This run uses the IHP SG13G2 PDK with a modified .lib file. The gates' delay, capacitance and power values were changed, so the results differ from those of the original IHP SG13G2. The other PDK files (.lef, .gds, wire RC) are unchanged.

===== config.mk =====
export PLATFORM = ihp-sg13g2
export DESIGN_NAME = dsi_video_timing_monitor
export DESIGN_NICKNAME = d
export VERILOG_FILES = /design/src/rtl/dsi_video_timing_monitor.sv
export SDC_FILE = /design/constraint.sdc
export NUM_CORES = 1
export LEC_CHECK = 0
export BUFFER_PORTS_ARGS = -buffer_cell sg13g2_buf_4
export CAP_MARGIN = 20
export CORE_UTILIZATION = 56
export DETAILED_ROUTE_END_ITERATION = 8
export GPL_ROUTABILITY_DRIVEN = 0
export LIB_FILES = /design/modified/sg13g2_stdcell_typ_1p20V_25C.lib
export PLACE_DENSITY = 0.82
export RECOVER_POWER = 50
export REMOVE_ABC_BUFFERS = 1
export SKIP_LAST_GASP = 1
export SLEW_MARGIN = 5
export SYNTH_ARGS = -nofsm -noshare
export SYNTH_HDL_FRONTEND = slang
export SYNTH_SLANG_ARGS = --single-unit
export TNS_END_PERCENT = 20

===== constraint.sdc =====
create_clock -name clk_pixel_i -period 2.95 [get_ports clk_pixel_i]
set_clock_uncertainty 0.05 [all_clocks]
set_input_delay 0.7375 -clock clk_pixel_i [delete_from_list [all_inputs] [get_ports clk_pixel_i]]
set_output_delay 0.7375 -clock clk_pixel_i [all_outputs]
set_load 0.05 [all_outputs]

===== src/rtl/dsi_video_timing_monitor.sv =====
// rtl/dsi_video_timing_monitor.sv - DSI bridge video passthrough with geometry measurement and lock detection
// Optional VTM_ERR_STICKY_EN: error flags hold until clr_err_i instead of pulsing for one cycle.
module dsi_video_timing_monitor #(
  parameter int PD_WIDTH     = 24,
  parameter int CNT_WIDTH    = 12,
  parameter int EXP_H_ACTIVE = 1280,
  parameter int EXP_V_ACTIVE = 1024,
  parameter int LOCK_FRAMES  = 3
) (
  input  logic                 clk_pixel_i,
  input  logic                 reset_n_i,
  input  logic [PD_WIDTH-1:0]  pd_i,
  input  logic                 vsync_i,
  input  logic                 hsync_i,
  input  logic                 de_i,
  input  logic                 clr_err_i,
  output logic [PD_WIDTH-1:0]  pd_o,
  output logic                 vsync_o,
  output logic                 hsync_o,
  output logic                 de_o,
  output logic [CNT_WIDTH-1:0] h_active_o,
  output logic [CNT_WIDTH-1:0] v_active_o,
  output logic [15:0]          frame_cnt_o,
  output logic                 locked_o,
  output logic                 err_h_o,
  output logic                 err_v_o
);

  localparam logic [CNT_WIDTH-1:0] CNT_MAX = {CNT_WIDTH{1'b1}};
  localparam logic [CNT_WIDTH-1:0] CNT_ONE = CNT_WIDTH'(1);
  localparam logic [CNT_WIDTH-1:0] EXP_H   = CNT_WIDTH'(EXP_H_ACTIVE);
  localparam logic [CNT_WIDTH-1:0] EXP_V   = CNT_WIDTH'(EXP_V_ACTIVE);
  localparam logic [3:0]           LOCK_N  = 4'(LOCK_FRAMES);

  typedef enum logic [1:0] {
    ST_SEARCH,
    ST_MEASURE,
    ST_CHECK,
    ST_LOCKED
  } state_e;

  state_e               state_q, state_d;
  logic [3:0]           good_cnt_q, good_cnt_d;
  logic [PD_WIDTH-1:0]  pd_q;
  logic                 vsync_q, hsync_q, de_q;
  logic [CNT_WIDTH-1:0] pix_cnt_q, line_cnt_q, h_active_q, v_active_q;
  logic                 line_bad_q;
  logic [15:0]          frame_cnt_q;
  logic                 err_h_q, err_h_d, err_v_q, err_v_d;

  logic                 vs_r, de_f, measuring, line_end, judge;
  logic                 h_mis, v_mis, frame_good, line_bad_end;
  logic [CNT_WIDTH-1:0] line_cnt_inc, line_cnt_end;

  assign vs_r      = vsync_i & ~vsync_q;
  assign de_f      = de_q & ~de_i;
  assign measuring = (state_q != ST_SEARCH);
  assign line_end  = measuring & de_f;
  assign judge     = measuring & vs_r;

  assign line_cnt_inc = (line_cnt_q == CNT_MAX) ? line_cnt_q : line_cnt_q + CNT_ONE;
  assign h_mis        = line_end & ((pix_cnt_q != EXP_H) | (pix_cnt_q == CNT_MAX));

  // A line can close on the same edge vsync rises; fold it into the finishing frame.
  assign line_cnt_end = line_end ? line_cnt_inc : line_cnt_q;
  assign line_bad_end = line_bad_q | h_mis;
  assign v_mis        = judge & (line_cnt_end != EXP_V);
  assign frame_good   = ~line_bad_end & (line_cnt_end == EXP_V) & ~de_i;

  always_ff @(posedge clk_pixel_i) begin
    if (!reset_n_i) begin
      pd_q        <= '0;
      vsync_q     <= 1'b0;
      hsync_q     <= 1'b0;
      de_q        <= 1'b0;
      pix_cnt_q   <= '0;
      line_cnt_q  <= '0;
      line_bad_q  <= 1'b0;
      h_active_q  <= '0;
      v_active_q  <= '0;
      frame_cnt_q <= '0;
    end else begin
      pd_q    <= pd_i;
      vsync_q <= vsync_i;
      hsync_q <= hsync_i;
      de_q    <= de_i;

      if (vs_r || !measuring) begin
        pix_cnt_q  <= '0;
        line_cnt_q <= '0;
        line_bad_q <= 1'b0;
      end else begin
        if (de_f) begin
          pix_cnt_q  <= '0;
          line_cnt_q <= line_cnt_inc;
        end else if (de_i && (pix_cnt_q != CNT_MAX)) begin
          pix_cnt_q <= pix_cnt_q + CNT_ONE;
        end
        if (h_mis) begin
          line_bad_q <= 1'b1;
        end
      end

      if (line_end) begin
        h_active_q <= pix_cnt_q;
      end
      if (judge) begin
        v_active_q <= line_cnt_end;
      end
      if (vs_r) begin
        frame_cnt_q <= frame_cnt_q + 16'd1;
      end
    end
  end

`ifdef VTM_ERR_STICKY_EN
  always_comb begin
    err_h_d = h_mis | (err_h_q & ~clr_err_i);
    err_v_d = v_mis | (err_v_q & ~clr_err_i);
  end
`else
  logic unused_clr_err;
  assign unused_clr_err = clr_err_i;

  always_comb begin
    err_h_d = h_mis;
    err_v_d = v_mis;
  end
`endif

  always_comb begin
    state_d    = state_q;
    good_cnt_d = good_cnt_q;
    if (vs_r) begin
      case (state_q)
        ST_SEARCH: begin
          state_d    = ST_MEASURE;
          good_cnt_d = 4'd0;
        end
        ST_MEASURE: begin
          if (frame_good) begin
            good_cnt_d = 4'd1;
            state_d    = (LOCK_N == 4'd1) ? ST_LOCKED : ST_CHECK;
          end
        end
        ST_CHECK: begin
          if (frame_good) begin
            good_cnt_d = good_cnt_q + 4'd1;
            if (good_cnt_d == LOCK_N) begin
              state_d = ST_LOCKED;
            end
          end else begin
            state_d    = ST_MEASURE;
            good_cnt_d = 4'd0;
          end
        end
        ST_LOCKED: begin
          if (!frame_good) begin
            state_d    = ST_MEASURE;
            good_cnt_d = 4'd0;
          end
        end
        default: begin
          state_d    = ST_SEARCH;
          good_cnt_d = 4'd0;
        end
      endcase
    end
  end

  always_ff @(posedge clk_pixel_i) begin
    if (!reset_n_i) begin
      state_q    <= ST_SEARCH;
      good_cnt_q <= 4'd0;
      err_h_q    <= 1'b0;
      err_v_q    <= 1'b0;
    end else begin
      state_q    <= state_d;
      good_cnt_q <= good_cnt_d;
      err_h_q    <= err_h_d;
      err_v_q    <= err_v_d;
    end
  end

  assign pd_o        = pd_q;
  assign vsync_o     = vsync_q;
  assign hsync_o     = hsync_q;
  assign de_o        = de_q;
  assign h_active_o  = h_active_q;
  assign v_active_o  = v_active_q;
  assign frame_cnt_o = frame_cnt_q;
  assign locked_o    = (state_q == ST_LOCKED);
  assign err_h_o     = err_h_q;
  assign err_v_o     = err_v_q;

endmodule


===== ihp-sg13g2_excerpts/config.mk =====
# From ihp-sg13g2/config.mk (excerpt)
# A value set with ?= is a default, which the design's own settings replace.
export DONT_USE_CELLS += \
sg13g2_lgcp_1 \
sg13g2_sighold \
sg13g2_slgcp_1 \
sg13g2_dfrbp_2
export MIN_ROUTING_LAYER    ?= Metal2
export MAX_ROUTING_LAYER    ?= Metal5

===== ihp-sg13g2_excerpts/tech.lef =====
# From ihp-sg13g2/lef/sg13g2_tech.lef (excerpt)
LAYER Metal1
  TYPE ROUTING ;
  DIRECTION HORIZONTAL ;
  PITCH 0.42 ;
  WIDTH 0.16 ;
END Metal1
LAYER Metal2
  TYPE ROUTING ;
  DIRECTION VERTICAL ;
  PITCH 0.48 ;
  WIDTH 0.20 ;
END Metal2
LAYER Metal3
  TYPE ROUTING ;
  DIRECTION HORIZONTAL ;
  PITCH 0.42 ;
  WIDTH 0.20 ;
END Metal3
LAYER Metal4
  TYPE ROUTING ;
  DIRECTION VERTICAL ;
  PITCH 0.48 ;
  WIDTH 0.20 ;
END Metal4
LAYER Metal5
  TYPE ROUTING ;
  DIRECTION HORIZONTAL ;
  PITCH 0.42 ;
  WIDTH 0.20 ;
END Metal5
# From ihp-sg13g2/lef/sg13g2_stdcell.lef (excerpt)
SITE CoreSite
  CLASS CORE ;
  SIZE 0.48 BY 3.78 ;
END CoreSite

===== ihp-sg13g2_excerpts/setRC.tcl =====
# From ihp-sg13g2/setRC.tcl (excerpt)
# Resistance in kohm and capacitance in pF, per um of wire. Final timing uses extracted values instead.
set_layer_rc -layer Metal2 -resistance 2.53519E-03 -capacitance 1.69121E-04
set_layer_rc -layer Metal3 -resistance 1.54329E-03 -capacitance 1.82832E-04
set_layer_rc -layer Metal4 -resistance 6.31424E-04 -capacitance 1.66454E-04
set_layer_rc -layer Metal5 -resistance 6.84051E-04 -capacitance 8.57431E-05
set_wire_rc -signal -resistance 2.07259E-03 -capacitance 1.73072E-04
set_wire_rc -clock -resistance 2.48603E-03 -capacitance 1.44812E-04

===== ihp-sg13g2_excerpts/modified/cells.lib =====
/* modified .lib: these are not the original PDK's values */
/* Excerpt of the modified library that the flow read. It holds, for a selection of cell families,
   the type with the most total area after synthesis of the first run. Some cells of the worst setup
   path after layout of the first run are included. Delay tables are given for some arcs of that
   path, cut to the rows and columns near its slews and loads. Of an arc's conditions, only those
   that set its delay on the path are kept. Further tables are examples, with their first few index
   points only. Everything else is left out. */
/* /design/modified/sg13g2_stdcell_typ_1p20V_25C.lib (modified) */
library (sg13g2_stdcell_typ_1p20V_25C) {
  delay_model : table_lookup;
  capacitive_load_unit (1,pf);
  leakage_power_unit : "1pW";
  time_unit : "1ns";
  voltage_unit : "1V";
  nom_voltage : 1.2;
  power_lut_template (POWER_7x7ds1) {
    variable_1 : input_transition_time;
    variable_2 : total_output_net_capacitance;
  }
  lu_table_template (TIMING_DELAY_7x7ds1) {
    variable_1 : input_net_transition;
    variable_2 : total_output_net_capacitance;
  }
  power_lut_template (passive_POWER_7x1ds1) {
    variable_1 : input_transition_time;
  }
  cell (sg13g2_a21oi_1) {
    area : 9.072;
    cell_leakage_power : 57.2385;
    pin (Y) {
      direction : "output";
      function : "!((A1*A2)+B1)";
    }
    pin (A1) {
      direction : "input";
      capacitance : 0.00301392;
    }
    pin (A2) {
      direction : "input";
      capacitance : 0.00304949;
    }
    pin (B1) {
      direction : "input";
      capacitance : 0.00287829;
    }
  }
  cell (sg13g2_a221oi_1) {
    area : 14.5152;
    pin (Y) {
      direction : "output";
      function : "!((A1*A2)+(B1*B2)+C1)";
      timing () {
        related_pin : "B1";
        timing_sense : negative_unate;
        timing_type : combinational;
        when : "(A1 * !A2 * B2 * !C1)";
        cell_rise (TIMING_DELAY_7x7ds1) {
          index_1 ("0.0186, 0.0966");
          index_2 ("0.001, 0.0234, 0.039");
          values ( \
            "0.135519, 0.420649, 0.615978", \
            "0.173389, 0.462849, 0.659025" \
          );
        }
      }
    }
    pin (A1) {
      direction : "input";
      capacitance : 0.00296655;
    }
    pin (A2) {
      direction : "input";
      capacitance : 0.00300247;
    }
    pin (B1) {
      direction : "input";
      capacitance : 0.00292453;
    }
    pin (B2) {
      direction : "input";
      capacitance : 0.00302059;
    }
    pin (C1) {
      direction : "input";
      capacitance : 0.0028559;
    }
  }
  cell (sg13g2_and2_1) {
    area : 9.072;
    cell_leakage_power : 68.805;
    pin (X) {
      direction : "output";
      function : "(A*B)";
      timing () {
        related_pin : "B";
        timing_sense : positive_unate;
        timing_type : combinational;
        cell_rise (TIMING_DELAY_7x7ds1) {
          index_1 ("0.0186, 0.0966, 0.174");
          index_2 ("0.001, 0.0234");
          values ( \
            "0.0581088, 0.11456", \
            "0.0834612, 0.140559", \
            "0.100745, 0.158826" \
          );
        }
      }
    }
    pin (A) {
      direction : "input";
      capacitance : 0.00213575;
    }
    pin (B) {
      direction : "input";
      capacitance : 0.00213034;
    }
  }
  cell (sg13g2_buf_1) {
    area : 7.2576;
    pin (X) {
      direction : "output";
      function : "A";
      timing () {
        related_pin : "A";
        timing_sense : positive_unate;
        timing_type : combinational;
        cell_rise (TIMING_DELAY_7x7ds1) {
          index_1 ("0.0186, 0.0966, 0.174");
          index_2 ("0.001, 0.0234, 0.039");
          values ( \
            "0.0646112, 0.14991, 0.206558", \
            "0.107867, 0.193996, 0.250738", \
            "0.134924, 0.222013, 0.278646" \
          );
        }
      }
    }
    pin (A) {
      direction : "input";
      capacitance : 0.00244446;
    }
  }
  cell (sg13g2_buf_8) {
    area : 23.5872;
    cell_leakage_power : 561.079;
    pin (X) {
      direction : "output";
      function : "A";
    }
    pin (A) {
      direction : "input";
      capacitance : 0.00925104;
    }
  }
  cell (sg13g2_dfrbpq_1) {
    area : 48.9888;
    cell_leakage_power : 306.31;
    pin (Q) {
      direction : "output";
      function : "IQ";
      timing () {
        related_pin : "CLK";
        timing_sense : non_unate;
        timing_type : rising_edge;
        cell_rise (TIMING_DELAY_7x7ds1) {
          index_1 ("0.0186, 0.0966");
          index_2 ("0.001, 0.0234");
          values ( \
            "0.193827, 0.274729", \
            "0.240415, 0.32203" \
          );
        }
      }
    }
    pin (CLK) {
      direction : "input";
      capacitance : 0.00243732;
      internal_power () {
        rise_power (passive_POWER_7x1ds1) {
          index_1 ("0.0186, 0.0966, 0.174");
          values ( \
            "0.0086165, 0.00831519, 0.00833578" \
          );
        }
      }
    }
    pin (D) {
      direction : "input";
      capacitance : 0.00124927;
    }
    pin (RESET_B) {
      direction : "input";
      capacitance : 0.00447626;
    }
    ff (IQ,IQN) {
      clear : "RESET_B'";
      clocked_on : "CLK";
      next_state : "D";
    }
  }
  cell (sg13g2_inv_1) {
    area : 5.4432;
    cell_leakage_power : 37.1719;
    pin (Y) {
      direction : "output";
      function : "!(A)";
      timing () {
        related_pin : "A";
        timing_sense : negative_unate;
        timing_type : combinational;
        cell_rise (TIMING_DELAY_7x7ds1) {
          index_1 ("0.0186, 0.0966, 0.174");
          index_2 ("0.001, 0.0234, 0.039");
          values ( \
            "0.0275567, 0.113762, 0.171704", \
            "0.0533768, 0.170688, 0.230938", \
            "0.0662755, 0.21578, 0.283058" \
          );
        }
      }
    }
    pin (A) {
      direction : "input";
      capacitance : 0.00355564;
    }
  }
  cell (sg13g2_mux2_1) {
    area : 18.144;
    cell_leakage_power : 157.657;
    pin (X) {
      direction : "output";
      function : "(!S*A0)+(S*A1)";
      timing () {
        related_pin : "A0";
        timing_sense : positive_unate;
        timing_type : combinational;
        cell_rise (TIMING_DELAY_7x7ds1) {
          index_1 ("0.0186, 0.0966");
          index_2 ("0.001, 0.0234");
          values ( \
            "0.0785401, 0.148746", \
            "0.113845, 0.184382" \
          );
        }
      }
    }
    pin (A0) {
      direction : "input";
      capacitance : 0.00291958;
    }
    pin (A1) {
      direction : "input";
      capacitance : 0.00302884;
    }
    pin (S) {
      direction : "input";
      capacitance : 0.00530283;
    }
  }
  cell (sg13g2_nand2_1) {
    area : 7.2576;
    cell_leakage_power : 55.247;
    pin (Y) {
      direction : "output";
      function : "!(A*B)";
      internal_power () {
        related_pin : "B";
        rise_power (POWER_7x7ds1) {
          index_1 ("0.0186, 0.0966");
          index_2 ("0.001, 0.0234");
          values ( \
            "0.0017647, 0.00189817", \
            "0.00162669, 0.00177502" \
          );
        }
      }
    }
    pin (A) {
      direction : "input";
      capacitance : 0.00328996;
    }
    pin (B) {
      direction : "input";
      capacitance : 0.00339506;
    }
  }
  cell (sg13g2_nand4_1) {
    area : 10.8864;
    pin (Y) {
      direction : "output";
      function : "!(A*B*C*D)";
      timing () {
        related_pin : "C";
        timing_sense : negative_unate;
        timing_type : combinational;
        cell_fall (TIMING_DELAY_7x7ds1) {
          index_1 ("0.0186, 0.0966, 0.174, 0.3294");
          index_2 ("0.001, 0.0234, 0.039");
          values ( \
            "0.0760221, 0.246829, 0.364436", \
            "0.100646, 0.275618, 0.393625", \
            "0.117852, 0.300643, 0.419316", \
            "0.143268, 0.345591, 0.468054" \
          );
        }
      }
    }
    pin (A) {
      direction : "input";
      capacitance : 0.00327297;
    }
    pin (B) {
      direction : "input";
      capacitance : 0.00343179;
    }
    pin (C) {
      direction : "input";
      capacitance : 0.00345314;
    }
    pin (D) {
      direction : "input";
      capacitance : 0.00341925;
    }
  }
  cell (sg13g2_nor2_1) {
    area : 7.2576;
    cell_leakage_power : 62.1926;
    pin (Y) {
      direction : "output";
      function : "!(A+B)";
      internal_power () {
        related_pin : "B";
        rise_power (POWER_7x7ds1) {
          index_1 ("0.0186, 0.0966, 0.174");
          index_2 ("0.001, 0.0234");
          values ( \
            "0.00240467, 0.00285444", \
            "0.00231487, 0.00258177", \
            "0.00248076, 0.00255796" \
          );
        }
      }
    }
    pin (A) {
      direction : "input";
      capacitance : 0.0031319;
    }
    pin (B) {
      direction : "input";
      capacitance : 0.00300663;
    }
  }
  cell (sg13g2_nor3_1) {
    area : 9.072;
    pin (Y) {
      direction : "output";
      function : "!(A+B+C)";
      timing () {
        related_pin : "B";
        timing_sense : negative_unate;
        timing_type : combinational;
        cell_rise (TIMING_DELAY_7x7ds1) {
          index_1 ("0.174, 0.3294, 0.6408");
          index_2 ("0.0234, 0.039, 0.0648");
          values ( \
            "0.315379, 0.448476, 0.668017", \
            "0.363969, 0.500336, 0.72078", \
            "0.446064, 0.596441, 0.826377" \
          );
        }
      }
    }
    pin (A) {
      direction : "input";
      capacitance : 0.00310131;
    }
    pin (B) {
      direction : "input";
      capacitance : 0.00311293;
    }
    pin (C) {
      direction : "input";
      capacitance : 0.00298572;
    }
  }
  cell (sg13g2_o21ai_1) {
    area : 9.072;
    cell_leakage_power : 64.5864;
    pin (Y) {
      direction : "output";
      function : "!((A1+A2)*B1)";
      timing () {
        related_pin : "B1";
        timing_sense : negative_unate;
        timing_type : combinational;
        when : "(!A1 * A2)";
        cell_fall (TIMING_DELAY_7x7ds1) {
          index_1 ("0.0186, 0.0966, 0.174");
          index_2 ("0.001, 0.0234");
          values ( \
            "0.0409135, 0.168064", \
            "0.0687671, 0.220973", \
            "0.0835577, 0.266202" \
          );
        }
      }
    }
    pin (A1) {
      direction : "input";
      capacitance : 0.00343898;
    }
    pin (A2) {
      direction : "input";
      capacitance : 0.00340741;
    }
    pin (B1) {
      direction : "input";
      capacitance : 0.00327382;
    }
  }
  cell (sg13g2_or2_1) {
    area : 9.072;
    cell_leakage_power : 78.1286;
    pin (X) {
      direction : "output";
      function : "(A+B)";
      timing () {
        related_pin : "A";
        timing_sense : positive_unate;
        timing_type : combinational;
        cell_rise (TIMING_DELAY_7x7ds1) {
          index_1 ("0.0186, 0.0966");
          index_2 ("0.001, 0.0234, 0.039");
          values ( \
            "0.0445297, 0.0966494, 0.130961", \
            "0.073889, 0.126422, 0.160776" \
          );
        }
      }
    }
    pin (A) {
      direction : "input";
      capacitance : 0.00293781;
    }
    pin (B) {
      direction : "input";
      capacitance : 0.00273357;
    }
  }
  cell (sg13g2_tiehi) {
    area : 7.2576;
    cell_leakage_power : 28.4524;
    pin (L_HI) {
      direction : "output";
      function : "1";
    }
  }
  cell (sg13g2_xnor2_1) {
    area : 14.5152;
    cell_leakage_power : 77.9068;
    pin (Y) {
      direction : "output";
      function : "!(A^B)";
      timing () {
        related_pin : "A";
        timing_sense : non_unate;
        timing_type : combinational;
        cell_rise (TIMING_DELAY_7x7ds1) {
          index_1 ("0.0186, 0.0966");
          index_2 ("0.001, 0.0234, 0.039");
          values ( \
            "0.0766985, 0.262845, 0.389649", \
            "0.115532, 0.308202, 0.435519" \
          );
        }
      }
    }
    pin (A) {
      direction : "input";
      capacitance : 0.00590288;
    }
    pin (B) {
      direction : "input";
      capacitance : 0.00534273;
    }
  }
}

(results with the modified .lib)
## Yosys cells after proc, flatten, opt, wreduce, memory -nomap -nowiden

Cells that the tools add are included.

| word-level totals | value |
|---|---|
| output and inout port bits | 70 |
| bits in registers | 100 |

| cells by class | value |
|---|---|
| reductions and logical operators | 9 |
| equal/unequal tests | 13 |
| bitwise gates (word level) | 14 |
| add/subtract/negate cells | 4 |
| mux-type cells | 11 |

Operators by type and width:

| kind | number |
|---|---|
| $add A12 B1 Y12 const B | 2 |
| $eq A12 B12 Y1 const B | 2 |
| $mux W12 | 2 |
| $ne A12 B11 Y1 const B | 2 |
| $add A16 B1 Y16 const B | 1 |
| $pmux W4 S4 | 1 |
| $eq A12 B11 Y1 const B | 1 |
| $mux W4 | 3 |
| $ne A12 B12 Y1 const B | 1 |
| $and A1 B1 Y1 | 8 |
| $mux W2 | 4 |
| $pmux W2 S4 | 1 |
| $add A4 B1 Y4 const B | 1 |
| $eq A2 B2 Y1 const B | 2 |
| $eq A4 B2 Y1 const B | 1 |
| $ne A2 B2 Y1 const B | 2 |
| $not A1 Y1 | 4 |
| $reduce_and A4 Y1 | 1 |
| $ne A3 B3 Y1 const B | 1 |
| $reduce_and A3 Y1 | 1 |
| $reduce_or A3 Y1 | 1 |
| $eq A2 B1 Y1 const B | 1 |
| $logic_not A2 Y1 | 1 |
| $or A1 B1 Y1 | 2 |
| 5 further kinds | 5 |

## Depth between registers and ports, before layout

Gate-level depths: netlist of the first run.

| logic depth | value |
|---|---|
| word-level depth | 10 |
| depth in mapped cells | 11 |
| depth with buffers taken out | 8 |

## Worst setup path after synthesis of the first run

No wires, ideal clock.

| timing | value |
|---|---|
| path kind | input to register |
| start point | in vsync_i |
| end point | reg frame_cnt_q[15] (netlist: frame_cnt_o[15]) |
| library setup time | 0.154 ns |
| buffers on the path | 3 |
| stages | 11 |
| arrival | 2.265 ns |
| required time | 2.746 ns |
| path slack | 0.482 ns |
| cells stage by stage | nor2b_2 -> buf_8 -> nand4_1 -> nor4_2 -> and4_1 -> buf_8 -> and4_1 -> buf_8 -> nand4_1 -> xor2_1 -> nor2_1 |

| between the ends | value |
|---|---|
| word-level cells in the longest chain between the ends | 1 |

RTL lines:

| element | line | source |
|---|---|---|
| from (decl) | 13 | `input logic vsync_i,` |
| $and A1 B1 Y1 | 55 | `assign vs_r = vsync_i & ~vsync_q;` |
| to (signal assigned) | 111 | `frame_cnt_q <= frame_cnt_q + 16'd1;` |
| to (decl) | 48 | `logic [15:0] frame_cnt_q;` |

No other way between the ends.
A chain may end at the register's enable or synchronous reset.

## Worst setup path after layout of the first run

| timing | value |
|---|---|
| start point | reg line_cnt_q[2] |
| end point | reg good_cnt_q[1] |

| between the ends | value |
|---|---|
| word-level cells in the longest chain between the ends | 8 |

RTL lines:

| element | line | source |
|---|---|---|
| from (decl) | 46 | `logic [CNT_WIDTH-1:0] pix_cnt_q, line_cnt_q, h_active_q, v_active_q;` |
| from (signal assigned) | 95 | `line_cnt_q <= line_cnt_inc;` |
| $add A12 B1 Y12 / $eq A12 B12 Y1 (equally long branches) | 61 | `assign line_cnt_inc = (line_cnt_q == CNT_MAX) ? line_cnt_q : line_cnt_q + CNT_ONE;` |
| $mux W12 | 61 |  |
| $mux W12 * | 65 | `assign line_cnt_end = line_end ? line_cnt_inc : line_cnt_q;` |
| $eq A12 B11 Y1 * | 68 | `assign frame_good = ~line_bad_end & (line_cnt_end == EXP_V) & ~de_i;` |
| $and A1 B1 Y1 * (2 in series) | 68 |  |
| $mux W4 / $ne A2 B2 Y1 (equally long branches) | n/a |  |
| $pmux W4 S4 / $reduce_and A3 Y1 (equally long branches) | n/a |  |
| to (signal assigned) | 179 | `good_cnt_q <= good_cnt_d;` |
| to (decl) | 43 | `logic [3:0] good_cnt_q, good_cnt_d;` |

Every way passes the cells marked *; elsewhere a longest branch is shown, timed or not.

## Use of the excerpt's cells after synthesis of the first run

Cells by type:

| cell type | number | area of all instances (um^2) |
|---|---|---|
| dfrbpq_1 | 100 | 4898.9 |
| nand2_1 | 61 | 442.7 |
| nor2_1 | 52 | 377.4 |
| o21ai_1 | 39 | 353.8 |
| a21oi_1 | 37 | 335.7 |
| and2_1 | 36 | 326.6 |
| buf_8 | 11 | 259.5 |
| nand4_1 | 18 | 196.0 |
| buf_1 | 26 | 188.7 |
| xnor2_1 | 13 | 188.7 |
| inv_1 | 22 | 119.8 |
| nor3_1 | 10 | 90.7 |
| or2_1 | 7 | 63.5 |
| a221oi_1 | 3 | 43.5 |
| mux2_1 | 2 | 36.3 |
| tiehi | 1 | 7.3 |
| types not in the excerpt (18) | 78 | 912.3 |
| all cells | 516 | 8841.2 |

## Worst setup path after layout of the first run, arc by arc

Extracted parasitics: loads include the wires, and delays are computed at the effective capacitance, not at the whole load.

| start of the path | value |
|---|---|
| path kind | register to register |
| launch clock arrival | 0.4667 ns |

Arcs:

| cell type | timing arc | edge in and out | wire delay to the input (ns) | input slew (ns) | fanout | load (pF) | arc delay (ns) |
|---|---|---|---|---|---|---|---|
| dfrbpq_1 | CLK -> Q | rise -> rise | 0.0000 | 0.0495 | 4 | 0.0166 | 0.2686 |
| buf_1 | A -> X | rise -> rise | 0.0002 | 0.0934 | 6 | 0.0230 | 0.1907 |
| nand4_1 | C -> Y | rise -> fall | 0.0001 | 0.1309 | 4 | 0.0186 | 0.2484 |
| nor3_1 | B -> Y | fall -> rise | 0.0003 | 0.2299 | 6 | 0.0334 | 0.4183 |
| nand2_2 | B -> Y | rise -> fall | 0.0007 | 0.4371 | 2 | 0.0077 | 0.1172 |
| a221oi_1 | B1 -> Y | fall -> rise | 0.0000 | 0.0778 | 2 | 0.0065 | 0.2346 |
| and4_1 | C -> X | rise -> rise | 0.0000 | 0.2102 | 7 | 0.0372 | 0.2614 |
| buf_1 | A -> X | rise -> rise | 0.0008 | 0.1375 | 3 | 0.0134 | 0.1703 |
| and2_1 | B -> X | rise -> rise | 0.0001 | 0.0847 | 2 | 0.0087 | 0.0992 |
| o21ai_1 | B1 -> Y | rise -> fall | 0.0001 | 0.0416 | 1 | 0.0040 | 0.0668 |
| a21oi_1 | A2 -> Y | fall -> rise | 0.0000 | 0.0764 | 1 | 0.0036 | 0.1303 |

| at the end point | value |
|---|---|
| arrival | 2.6748 ns |
| required time | 3.1984 ns |
| path slack | 0.5236 ns |

(results with the modified .lib)
==> metrics.md, run 1 <==
| Metric | Value |
|---|---|
| Largest area contributor in the netlist | `dfrbpq_1` |
| Fillers | `730` |
| Clock latency at the later pin of the worst-skew pair | `approximately 0.47 ns` |
| Cell count after synthesis | `516` |
| Worst vdd ir | `0.003017 V` |
| HPWL after DPL | `~13,000 µm` |
| Period utilization | `between 80% and 90%` |
| Worst Path Required | `3.20 ns` |
| Startpoint types | `flop` |
| CTS Root Buffer Type | `buf_4` |
| Rows | `32` |
| Finished Layout Cells | `734` |
| Seq/Total Area, Yosys | `about 55%` |
| Avg Cell Area, Syn | `around 17 µm²` |
| Worst slew pin tran | `roughly 0.44 ns` |
| Hold Path Class | `flop to flop` |
| Vias in the first global route | `between 3k and 4k` |
| # H-tree levels | `4` |
| Max cap viols | `0` |
| # DRC | `0` |
| Synth unique cells | `34` |
| Longest Clk Path Bufs | `2` |
| Lkg Pwr | `around 180 nW` |
| Data arrival, critical path | `around 2.7 ns` |
| FMAX | `between 0.4 and 0.5 GHz` |
| Post-CTS Hold Buffers | `0` |
| Main flop type after synthesis | `dfrbpq_1` |
| Die area | `0.02581 mm²` |
| Fin Hold WS | `approximately 0.31 ns` |
| Largest net degree at the start of global routing | `17` |
| Power Density | `around 210 mW/mm²` |
| RSZ-0062 raised after global routing | `false` |
| Status | `finished, violations left` |
| IO buf count | `a little under 100` |
| Synth area leaders | `dfrbpq_1 55%, nand2_1 5.0%, nor2_1 4.3%` |
| Post-CTS repair timing setup buffer count | `0` |
| Synth Warn # | `1` |
| Area of the core | `approximately 0.015 mm²` |
| Fin Setup TNS | `0 ns` |
| Critical path endpoint category | `flop` |
| Clock Sinks | `100` |
| Proportion of layout cells with a drive suffix above 1 | `a little under an eighth` |
| Top-area cell type share of the netlist area | `55.41%` |
| Total track usage | `under 10%` |
| Drt pass-1 iters | `4` |
| Synth Register Bits | `100` |
| Die W | `between 150 and 200 µm` |
| Routed length on Metal4 | `approximately 360 µm` |
| Routed Metal3 length | `a little under 6000 µm` |
| Initial Util | `between 50% and 60%` |
| Antenna fix cells | `0` |
| Nets | `between 700 and 800` |
| Post-cts resize count | `0` |
| Via count | `between 3k and 4k` |
| I/O Pins | `100` |
| Kind of critical path | `flop to flop` |
| Pins Over Slew Limit | `0` |
| Final Routed Wirelength | `around 16,000 µm` |
| First-pass GRT wire length | `between 20,000 and 30,000 µm` |
| Fin crit period | `roughly 2.4 ns` |
| Clk slew on worst S/H paths | `roughly 0.050 ns` |
| Failing checks | `max-fanout violations` |
| Slew headroom | `between 80 and 90%` |
| # Taps | `0` |
| Number of hold violations in the final report | `0` |
| Routed Antenna Nets | `0` |
| Vias/cell | `about 5.4` |
| Initial antenna violation count | `0` |
| Gr ovfl total | `0` |
| Die Ht | `roughly 160 µm` |
| Final-report setup violation count | `0` |
| Max Used Layer | `Metal5` |
| Synthesized area | `~0.009 mm²` |
| CTS tree | `done` |
| Number of placed instances, taps included | `roughly 710` |
| Most frequent cells in the layout | `100 x dfrbpq_1, 100 x tiehi, 77 x buf_1` |
| CP Max Fanout | `7` |
| Pins over their fanout limit | `1` |
| Wire length per cell | `21.48 µm` |
| Area Overhead vs Synth | `24.03%` |
| Wire length on Metal2 | `between 9000 and 10,000 µm` |
| Num CTS Buffers | `17` |
| Iter 0 DRT Violations | `about 250` |
[power breakdown]
part,switching (mW),internal [mW]
logic,0.100,0.0418
registers,0.00831,1.44
clock network,0.323,0.378
total,0.432,1.86
[sequential cells by signal (all words and copies together) (netlist names), 2 cells and up]
signal / cells
pd_o: 24
frame_cnt_o: 16
h_active_o: 12
line_cnt_q: 12
pix_cnt_q: 12
v_active_o: 12
good_cnt_q: 4
state_q: 2
[cell type report]
cell class	instances	area, µm²	area share (%)
inverter	22	119.8	1.092
sequential	100	4899	44.67
multi-input combinational	351	3299	30.08
clock buffer	29	479.0	4.368
timing repair buffer	132	1444	13.17
tie	100	725.8	6.618
[path summary, 6_finish.rpt]
path	slack, ns	startpoint	end	cells after the start
setup / recovery	0.52	line_cnt_q[2]	good_cnt_q[1]	10
hold / removal	0.31	line_bad_q	line_bad_q	2
setup reg to reg	0.52	line_cnt_q[2]	good_cnt_q[1]	10
hold reg to reg	0.31	line_bad_q	line_bad_q	2
[cells by family after synthesis]
kind of cell / synth area share, %
muxes: 0.4104
buffers and inverters: 7.121
DFF: 55.41
xor gates and xnor gates: 4.104
and+or+nand+nor: 22.31
other: 0.08209
AOI/OAI and AO/OA: 10.56
[layer usage]
layer | track usage, % | vias up
Metal5 | 0 | -
Metal4 | 0 | 2
Metal3 | 11.48 | 78
Metal2 | 24.04 | 1739
Metal1 | - | 2133
[synthesized netlist by cell type, types with 2 or more instances]
master	number
dfrbpq_1	100
nand2_1	61
nor2_1	52
o21ai_1	39
a21oi_1	37
and2_1	36
buf_1	26
inv_1	22
nand4_1	18
nand3_1	17
xnor2_1	13
xor2_1	12
buf_8	11
a22oi_1	10
nor3_1	10
or2_1	7
a21o_1	5
and4_1	5
nand2b_1	5
nor4_1	5
nor2b_1	4
a221oi_1	3
and3_1	3
buf_4	3
buf_2	2
mux2_1	2
[per-stage QoR]
stage	power (mW)	area [µm²]	worst slack, ns	util (%)
floorplan	1.556	9050	0.3756	-
finish	2.295	10970	0.5236	72.37
global placement	1.620	10720	0.4030	70.75
CTS	2.322	11200	0.7001	73.91
global route	2.386	10970	0.2469	72.37
detailed placement	1.624	10720	0.3219	70.75
[worst max-delay path, cell delays in order (launching register included)]
cell	delay [ns]
dfrbpq_1	0.27
buf_1	0.19
nand4_1	0.25
nor3_1	0.42
nand2_2	0.12
a221oi_1	0.23
and4_1	0.26
buf_1	0.17
and2_1	0.10
o21ai_1	0.07
a21oi_1	0.13
Note: power is estimated with default switching activity, not from simulation.
==> run 2, diff against run 1 <==
- CORE_UTILIZATION: 56 -> 50
- PLACE_DENSITY: 0.82 -> 0.78
- clock period: 2.95 -> 2 ns (I/O delays scaled with it)
(results with the modified .lib)
==> run 2 against run 1 <==
  * The run still ends with max-fanout violations unresolved
  * Non-clock buffer count grew 43
  * First-iteration DRC count grew 19%
  * Final cell count grew 5.9%
  * Largest power group unchanged
  * Clock power grew 48%
  * Critical endpoint is now good_cnt_q[3]
==> metrics.md, run 2 (same netlist as run 1, synthesis figures left out) <==
| Metric | Value |
|---|---|
| Clock latency at the later pin of the worst-skew pair | `0.47 ns` |
| Wire length per cell | `roughly 22 µm` |
| Max cap viols | `0` |
| Area Overhead vs Synth | `30.68%` |
| Worst Path Required | `approximately 2.3 ns` |
| HPWL after DPL | `around 13,000 µm` |
| Routed Antenna Nets | `0` |
| # Taps | `0` |
| Slew headroom | `87.26%` |
| Fillers | `846` |
| Clock Sinks | `100` |
| # H-tree levels | `4` |
| Period utilization | `98.01%` |
| Largest net degree at the start of global routing | `17` |
| Clk slew on worst S/H paths | `0.05 ns` |
| Number of hold violations in the final report | `0` |
| I/O Pins | `100` |
| Pins over their fanout limit | `1` |
| Failing checks | `max-fanout violations` |
| Data arrival, critical path | `2.23 ns` |
| Critical path endpoint category | `flop` |
| Lkg Pwr | `228.2 nW` |
| First-pass GRT wire length | `26,780 µm` |
| Num CTS Buffers | `17` |
| Pins Over Slew Limit | `0` |
| Most common cell after layout, fill and taps aside | `tiehi` |
| Setup slack, reg-to-reg | `between 0.03 and 0.04 ns` |
| Nets | `between 700 and 800` |
| Drt pass-1 iters | `4` |
| CP Max Fanout | `8` |
| Largest register FFs | `24` |
| Die area | `between 0.02 and 0.03 mm²` |
| Iter 0 DRT Violations | `between 300 and 400` |
| Fin crit period | `slightly below 2 ns` |
| Die Ht | `approximately 170 µm` |
| Final Routed Wirelength | `16,770 µm` |
| Worst vdd ir | `about 0.0022 V` |
| Most frequent cells in the layout | `100 x tiehi, 99 x buf_4, 95 x dfrbpq_1` |
| Rows | `34` |
| Startpoint types | `flop` |
| Via count | `slightly above 4k` |
| # DRC | `0` |
| Gr ovfl total | `0` |
| Initial antenna violation count | `0` |
| Final worst setup slack | `0.03977 ns` |
| Initial Util | `between 50% and 60%` |
| Worst slew pin tran | `0.3195 ns` |
| Vias in the first global route | `between 4k and 5k` |
| Kind of critical path | `flop to flop` |
| RSZ-0062 raised after global routing | `true` |
| Die W | `~170 µm` |
| Hold Path Class | `input pin to flop` |
| CTS tree | `done` |
| Vias/cell | `~5.3` |
| Status | `finished, violations left` |
| Longest Clk Path Bufs | `2` |
| Antenna fix cells | `0` |
| Final-report setup violation count | `0` |
| Core Util, Final | `just under 70%` |
| Post-CTS Hold Buffers | `0` |
| IO buf count | `98` |
| Post-place setup slack | `-0.1977 ns` |
| Area of the core | `0.01703 mm²` |
| CTS Root Buffer Type | `buf_4` |
| Total track usage | `about 8.2%` |
| Power Density | `about 300 mW/mm²` |
| Proportion of layout cells with a drive suffix above 1 | `between 15 and 20%` |
| FMAX | `0.5101 GHz` |
-- run 2: cell type report --
cell class | instances | area (µm²) | share of cell area, %
multi-input cells | 351 | 3319 | 28.72
flip-flops and latches | 100 | 4908 | 42.48
repair buffers | 175 | 2003 | 17.34
inverters | 22 | 119.8 | 1.036
tie cells | 100 | 725.8 | 6.281
clock buffers | 29 | 479.0 | 4.146
-- run 2: final timing paths --
check | from | to | cells after the start
max | line_cnt_q[7] | good_cnt_q[3] | 9
min | pd_i[3] | pd_o[3] | 2
max reg2reg | line_cnt_q[7] | good_cnt_q[3] | 9
min reg2reg | line_bad_q | line_bad_q | 2
-- run 2: stage by stage --
stage | TNS (ns) | std cells | cell area, µm² | hold slack [ns] | power [mW]
3_5_place_dp | -0.9249 | 737 | 10970 | 0.3033 | 2.403
6_report | 0 | 777 | 11550 | 0.1349 | 3.416
5_1_grt | -0.2815 | 777 | 11550 | 0.08722 | 3.541
4_1_cts | 0 | 768 | 11470 | 0.1166 | 3.444
2_1_floorplan | -1.630 | 573 | 9050 | 0.2796 | 2.295
3_3_place_gp | -0.3674 | 737 | 10970 | 0.2951 | 2.398
-- run 2: where the power goes --
part,internal (mW),total [mW],switching (mW)
combinational,0.0792,0.233,0.154
clock,0.558,1.04,0.485
sequential,2.13,2.14,0.0122
-- run 2: repair_timing --
item                       4_1_cts  5_1_grt
setup endpoints to repair        2       10
pin swaps                        2       10
resized for setup                2        6
setup buffers                    2        9
-- run 2: per-layer routing --
metal	wire length [µm]	GRT usage, %	vias to the layer above
Metal2	9879	23.21	1811
Metal1	-	-	2221
Metal5	0	0	-
Metal4	677	0.3230	0
Metal3	6212	10.93	117
-- run 2: critical path: stages, from the launching register on --
cell and delay [ns]:
dfrbpq_1 0.32, nand4_1 0.17, buf_1 0.16, or2_1 0.12, or2_1 0.10, a221oi_1 0.26
and4_2 0.25, o21ai_1 0.14, a22oi_1 0.16, nor2_1 0.06
